==> config.mk <==
export PLATFORM = ihp-sg13g2
export DESIGN_NAME = rf_write_arb
export DESIGN_NICKNAME = d
export VERILOG_FILES = /design/src/rtl/rf_write_arb.sv
export SDC_FILE = /design/constraint.sdc
export NUM_CORES = 2
export LEC_CHECK = 0
export BUFFER_PORTS_ARGS = -buffer_cell sg13g2_buf_2
export CAP_MARGIN = 20
export CORE_UTILIZATION = 37
export DETAILED_ROUTE_END_ITERATION = 8
export GPL_TIMING_DRIVEN = 0
export PLACE_DENSITY = 0.62
export SETUP_SLACK_MARGIN = 0.05
export SLEW_MARGIN = 15
export SYNTH_ARGS = -nofsm -noshare
export SYNTH_HDL_FRONTEND = slang
export SYNTH_SLANG_ARGS = --single-unit
==> constraint.sdc <==
create_clock -name clk -period 4.5 [get_ports clk]
set_input_delay 0.45 -clock clk [delete_from_list [all_inputs] [get_ports clk]]
set_output_delay 0.45 -clock clk [all_outputs]
set_load 0.02 [all_outputs]
==> src/rtl/rf_write_arb.sv <==
// Round-robin write-port arbiter in front of a multi-ported register file.
// Grants up to WRITE distinct-address requests per cycle and registers them onto the file's ports.
module rf_write_arb #(
  parameter int DATA     = 32,
  parameter int ADDR     = 4,
  parameter int WRITE    = 4,
  parameter int REQ      = 8,
  parameter bit ZERO_REG = 1'b0
) (
  input  logic                        clk,
  input  logic                        reset_,
  input  logic [REQ-1:0]              req_,
  input  logic [REQ-1:0][ADDR-1:0]    req_addr,
  input  logic [REQ-1:0][DATA-1:0]    req_data,
  output logic [REQ-1:0]              gnt_,
  output logic [WRITE-1:0][ADDR-1:0]  waddr,
  output logic [WRITE-1:0]            we_,
  output logic [WRITE-1:0][DATA-1:0]  wdata
);

  localparam int PW = (REQ > 1) ? $clog2(REQ) : 1;

  logic [PW-1:0]                 ptr_q, ptr_d;
  logic [WRITE-1:0][ADDR-1:0]    waddr_q, waddr_d;
  logic [WRITE-1:0]              we_q, we_d;
  logic [WRITE-1:0][DATA-1:0]    wdata_q, wdata_d;

  // Requests rotated into scan order: position j is requester (ptr + j) mod REQ.
  logic [REQ-1:0][PW-1:0]        scan_idx;
  logic [REQ-1:0]                scan_req;
  logic [REQ-1:0][ADDR-1:0]      scan_addr;
  logic [REQ-1:0][DATA-1:0]      scan_data;

  generate
    for (genvar gi = 0; gi < REQ; gi++) begin : g_scan
      logic [PW:0] sum_w;
      assign sum_w         = {1'b0, ptr_q} + (PW+1)'(gi);
      assign scan_idx[gi]  = (sum_w >= (PW+1)'(REQ)) ? PW'(sum_w - (PW+1)'(REQ)) : PW'(sum_w);
      assign scan_req[gi]  = ~req_[scan_idx[gi]];
      assign scan_addr[gi] = req_addr[scan_idx[gi]];
      assign scan_data[gi] = req_data[scan_idx[gi]];
    end
  endgenerate

  logic [REQ-1:0]  sel_scan;
  logic [REQ-1:0]  sel;
  logic            conflict;
  logic            any_sel;
  logic [PW-1:0]   last_idx;
  int              cnt;

  always_comb begin
    sel_scan = '0;
    sel      = '0;
    conflict = 1'b0;
    any_sel  = 1'b0;
    last_idx = ptr_q;
    cnt      = 0;
    waddr_d  = waddr_q;
    wdata_d  = wdata_q;
    we_d     = '1;
    for (int j = 0; j < REQ; j++) begin
      if (scan_req[j] && (cnt < WRITE)) begin
        conflict = 1'b0;
        for (int j2 = 0; j2 < REQ; j2++) begin
          if ((j2 < j) && sel_scan[j2] && (scan_addr[j2] == scan_addr[j])) conflict = 1'b1;
        end
        if (!conflict) begin
          sel_scan[j]       = 1'b1;
          sel[scan_idx[j]]  = 1'b1;
          any_sel           = 1'b1;
          last_idx          = scan_idx[j];
          for (int k = 0; k < WRITE; k++) begin
            if (k == cnt) begin
              waddr_d[k] = scan_addr[j];
              wdata_d[k] = scan_data[j];
              // A granted write to register 0 still claims its port but is never issued.
              we_d[k]    = ZERO_REG && (scan_addr[j] == '0);
            end
          end
          cnt = cnt + 1;
        end
      end
    end
    if (!any_sel)                      ptr_d = ptr_q;
    else if (last_idx == PW'(REQ - 1)) ptr_d = '0;
    else                               ptr_d = last_idx + PW'(1);
  end

  assign gnt_ = reset_ ? ~sel : '1;

  always_ff @(posedge clk or negedge reset_) begin
    if (!reset_) begin
      ptr_q   <= '0;
      we_q    <= '1;
      waddr_q <= '0;
      wdata_q <= '0;
    end else begin
      ptr_q   <= ptr_d;
      we_q    <= we_d;
      waddr_q <= waddr_d;
      wdata_q <= wdata_d;
    end
  end

  assign waddr = waddr_q;
  assign we_   = we_q;
  assign wdata = wdata_q;

endmodule

Yosys cells after proc, flatten, opt, wreduce, memory -nomap -nowiden
Cells that the tools add are included.
Widths: inputs -> output; s select.
- register bits: 151
- input bits: 298
- output and inout bits: 156
- $add $sub $neg: 22
- magnitude comparators: 31
- equal/unequal tests: 50
- muxes and demuxes: 308
- bitwise gates (word level): 15
- reductions and logical operators: 50
- operator list (cell ; count):
    $mux 128 ; 14
    $mux 32 ; 49
    $bmux 32 s3 ; 8
    $eq 3x32->1 const A ; 14
    $eq 2x32->1 const A ; 7
    $logic_not 32->1 ; 7
    $lt 32x4->1 const B ; 7
    $mux 16 ; 14
    $mux 4 ; 51
    $add 32x2->32 const B ; 6
    $mux 8 ; 16
    $eq 4x4->1 ; 28
    $mux 1 ; 108
    $bmux 4 s3 ; 8
    $mux 3 ; 24
    $or 8x8->8 ; 7
    $logic_and 1x1->1 ; 43
    $lt 3x4->1 const B ; 8
    $ge 4x4->1 const B ; 7
    $bmux 1 s3 ; 8
    $demux 1 s3 ; 8
    $ge 3x1->1 const B ; 8
    $sub 3x1->3 const B ; 8
    $add 3x3->4 const B ; 4
    other kinds (7) ; 14

Depth between registers and ports, before layout
- depth after elaboration: 43
- mapped depth: 31
- depth with buffers taken out: 17

Worst setup path before layout
No wires, ideal clock.
- path kind: input-to-output
- start point: input req_addr[1] in the netlist's numbering
- end point: output gnt_[7]
- data arrival time: 3.150 ns
- data required time: 4.050 ns
- setup slack: 0.900 ns
- cell stages on the path: 26
- cell sequence: buf_2 -> mux2_1 -> a22oi_1 -> buf_4 -> and2_1 -> buf_2 -> mux2_1 -> a21o_1 -> buf_8 -> a21oi_2 -> buf_4 -> a21o_2 -> buf_8 -> xnor2_1 -> mux2_2 -> a21oi_1 -> buf_4 -> and3_1 -> a21o_2 -> buf_8 -> nand2_2 -> buf_8 -> mux2_1 -> mux2_1 -> o21ai_1 -> nand2_1
- cells in the longest elaborated chain, start to end: 40
- ends and longest elaborated chain (element ; RTL line ; source):
    from (decl) ; 13 ; input logic [REQ-1:0][ADDR-1:0] req_addr,
    branches (longest 37 deep; another with $add 32x2->32) ; - ;
    $mux 8 * ; 63 ; if (scan_req[j] && (cnt < WRITE)) begin
    $not 8->8 * ; 90 ; assign gnt_ = reset_ ? ~sel : '1;
    $mux 8 * ; 90 ;
    to (decl) ; 15 ; output logic [REQ-1:0] gnt_,
Every way passes the cells marked *. The select of a mux whose other input is x is not followed.

Final worst setup path
- start point: register ptr_q[1]
- end point: output gnt_[0]
- cells in the longest elaborated chain, start to end: 43
- ends and longest elaborated chain (element ; RTL line ; source):
    from (decl) ; 23 ; logic [PW-1:0] ptr_q, ptr_d;
    from (signal assigned) ; 99 ; ptr_q <= ptr_d;
    branches (longest 40 deep; another with $add 32x2->32) ; - ;
    $mux 8 * ; 63 ;
    $not 8->8 * ; 90 ;
    $mux 8 * ; 90 ;
Marks and branches as above.

==> metrics.log <==
INFO  metric final_min_period_over_clock_period = 98.5%
INFO  metric crit_path_end_kind = primary output
INFO  metric setup_violations = 0
INFO  metric avgViaCountPerCell = 7.52
INFO  metric total_congestion_overflow_after_global_routing = 0
INFO  metric max_freq = 0.226 GHz
INFO  metric unrepaired_setup_endpoints_after_global_routing = true
INFO  metric crit_path_max_incr_delay = 0.24 ns
INFO  metric status = finished with violations
INFO  metric finalWorstSetupSlack = 0.0687 ns
INFO  metric crit_top_cell = sg13g2_buf_16
INFO  metric route.metal3.wl = 100000 µm
INFO  metric violations_in_the_final_reports = fanout limit
INFO  metric dpl.cell_count = 4147
INFO  metric placeableCoreArea = 129000 µm²
INFO  metric finalWorstPathRequiredPeriod = 4.43 ns
INFO  metric ys_warn_count = 1
INFO  metric critPathArrivalTime = 3.98 ns
INFO  metric cp-start-kind = register
INFO  metric seq_area_frac_synth = 15.4%
INFO  metric number_of_pins_with_negative_max_slew_slack_in_the_final_report = 0
INFO  metric ctsRootBufferMaster = sg13g2_buf_16
INFO  metric finalCoreUtilization = 45.7%
INFO  metric clock_latency_of_the_later_clocked_register_in_the_worst_skew_pair = 0.30 ns
INFO  metric ant_nets = 0
INFO  metric maxCapViolations = 0
INFO  metric rr_startpoint = ptr_q[1]$_DFFE_PN0P_
INFO  metric track_usage = 17.2%
INFO  metric required = 4.05 ns
INFO  metric syn_nets = 3715
INFO  metric tritoncts = built
INFO  metric final.fill_count = 7944
INFO  metric drive_gt1_share = 21.3%
INFO  metric critical-path-slowest-cell = sg13g2_mux4_1
INFO  metric layout_common_cells = sg13g2_mux2_1 (810), sg13g2_buf_1 (625), sg13g2_buf_2 (578), sg13g2_nand2_1 (432), sg13g2_nand3_1 (198)
INFO  metric setup.worst_path.start = ptr_q[1]$_DFFE_PN0P_
INFO  metric min_path_type = register to register
INFO  metric r2r_cells = 37
INFO  metric via_count = 32.6k
INFO  metric h-tree-depth = 5
INFO  metric syn-instance-count = 3417
INFO  metric syn-mean-instance-area = 14.1 µm²
INFO  metric worst_setup_path_endpoint = gnt_[0]
INFO  metric grt_pass1_wl = 286000 µm
INFO  metric max_slew_margin = 81.7%
INFO  metric netlist-cell-type-count = 43
INFO  metric grt_pass1_vias = 31.4k
INFO  metric clockBufferDepth = 3
INFO  metric dr.max_layer_used = Metal5
INFO  metric number_of_standard_cells_in_the_final_layout_excluding_fillers = 4334
INFO  metric drt_drc_violations_left = 0
INFO  metric synthToLayoutAreaGrowth = 22.7%
INFO  metric initial_utilization = 37.2%
INFO  metric post_drt_wl_per_cell = 50.0 µm
INFO  metric clock-sinks = 151
INFO  metric most_common_flop_cell_mapped_by_yosys = sg13g2_dfrbpq_1
INFO  metric chipHeight = 396 µm
INFO  metric final_hold_viol_count = 0
INFO  metric placement.io_buffers = 420
INFO  metric pins_over_their_fanout_limit = 1
INFO  metric place.gp.congestion = 0.654
INFO  metric cts-buffers-inserted = 49
INFO  metric transition_time_at_the_pin_with_the_least_slew_margin = 0.458 ns
INFO  metric antenna_found_initial = 1
INFO  metric hpwl_dp = 188000 µm
INFO  metric ff2ff_setup_slack = 0.12 ns
INFO  metric crit_type = register to primary output
INFO  metric wl = 217000 µm
INFO  metric fin_worst_skew = 0.0150 ns
INFO  metric worstReg2RegEnd = wdata[60]$_DFF_PN0_
INFO  metric die_area = 156000 µm²
INFO  metric die_x = 396 µm
INFO  metric place_ws = -2.07 ns
INFO  metric synth.cell_area = 48100 µm²
INFO  metric synth_seq_cells = 151
INFO  metric detail_route.wirelength.metal2 = 87300 µm
INFO  metric clk_transition_reported_paths = 0.02 ns
INFO  metric final_net_count = 4625
INFO  metric largest_net_degree_at_the_start_of_global_routing = 17
INFO  metric floorplan.io_pins = 454
INFO  metric critical_path_peak_fanout = 8
INFO  metric final_common_cell = sg13g2_mux2_1
INFO  metric route.metal4.wl = 26600 µm
INFO  metric first_iter_violations = 3680
INFO  metric detailedRoute.firstPassIterationCount = 5
INFO  metric tap_cells = 0
INFO  metric n_antenna_cell = 0
INFO  metric floorplan.rows = 95
## cells in the mapped netlist (14+ instances only)
master / n / area (µm²)
sg13g2_mux2_1: 814 / 14800
sg13g2_a221oi_1: 191 / 2770
sg13g2_o21ai_1: 189 / 1710
sg13g2_nand2b_1: 32 / 290
sg13g2_nor2b_1: 50 / 454
sg13g2_a22oi_1: 106 / 1150
sg13g2_mux4_1: 30 / 1140
sg13g2_inv_1: 80 / 435
sg13g2_or2_1: 21 / 191
sg13g2_nand3_1: 198 / 1800
sg13g2_a21o_1: 25 / 318
sg13g2_xor2_1: 63 / 914
sg13g2_and2_1: 49 / 445
sg13g2_dfrbpq_1: 151 / 7400
sg13g2_buf_2: 105 / 953
sg13g2_nor4_1: 19 / 207
sg13g2_nor3_1: 14 / 127
sg13g2_buf_16: 20 / 907
sg13g2_nor2_1: 76 / 552
sg13g2_a21oi_1: 100 / 907
sg13g2_nand4_1: 75 / 816
sg13g2_xnor2_1: 63 / 914
sg13g2_buf_8: 68 / 1600
sg13g2_buf_1: 304 / 2210
sg13g2_buf_4: 61 / 885
sg13g2_nand2_1: 435 / 3160
## registers in the layout, indices dropped and copies added (netlist names)
register and flops:
wdata 128, waddr 16, we_ 4, ptr_q 3
## stage by stage
step           TNS [ns]  hold slack (ns)  instance area, µm²
2_1_floorplan         0            0.335               48100
3_3_place_gp          0            0.288               51900
3_5_place_dp    -269.96            0.291               54200
4_1_cts               0            0.299               57600
5_1_grt          -0.710            0.308               59000
6_report              0            0.295               59000
## worst min-delay path by stage
stage | startpoint | to | slack (ns) | cells past startpoint
4_1_cts | wdata[47]$_DFF_PN0_ | wdata[47]$_DFF_PN0_ | 0.30 | 2
3_5_place_dp | wdata[47]$_DFF_PN0_ | wdata[47]$_DFF_PN0_ | 0.29 | 2
5_1_grt | wdata[39]$_DFF_PN0_ | wdata[39]$_DFF_PN0_ | 0.31 | 2
3_3_place_gp | wdata[54]$_DFF_PN0_ | wdata[54]$_DFF_PN0_ | 0.29 | 2
6_report | wdata[42]$_DFF_PN0_ | wdata[42]$_DFF_PN0_ | 0.30 | 2
2_1_floorplan | wdata[54]$_DFF_PN0_ | wdata[54]$_DFF_PN0_ | 0.34 | 2
## metal layers
metal,vias to the layer above,global-route usage (%)
Metal5,-,0.472
Metal4,207,3.52
Metal3,2419,29.2
Metal2,15742,36.4
Metal1,14210,-
## critical path: cells and delay by family, from the launching register on
kind	cells	cell delay (ns)
DFF	1	0.19
AOI/OAI and AO/OA	5	0.56
and+or+nand+nor	7	0.63
buffers and inverters	19	1.66
muxes	4	0.61
## repair_timing
item                                    in CTS  in global routing
hold buffers                                 0                  0
pin swaps                                   31                 53
gates cloned                                 0                  0
endpoints found under the setup margin     159                125
resized for setup                          172                 99
setup buffers                               43                 91
## cell families after synthesis
| group | after synthesis | synth area share (%) |
|---|---|---|
| muxes | 850 | 33.3 |
| AOI/OAI and AO/OA | 624 | 14.7 |
| DFF | 151 | 15.4 |
| xor gates and xnor gates | 126 | 3.80 |
| buffers and inverters | 642 | 14.6 |
| and+or+nand+nor | 1024 | 18.2 |
## layout make-up
type                            instances  area, µm²  area share (%)
Buffer                                554       6730            11.4
Timing Repair Buffer                  863       8330            14.1
Sequential cell                       151       7400            12.5
Inverter                               84        490           0.830
Clock inverter                          9       49.0          0.0830
Clock buffer                           49       2220            3.76
Multi-Input combinational cell       2624      33800            57.3
Power is left out: the tool's default activity adds up to more than one toggle a clock period on the data nets, which glitch-free logic cannot reach.
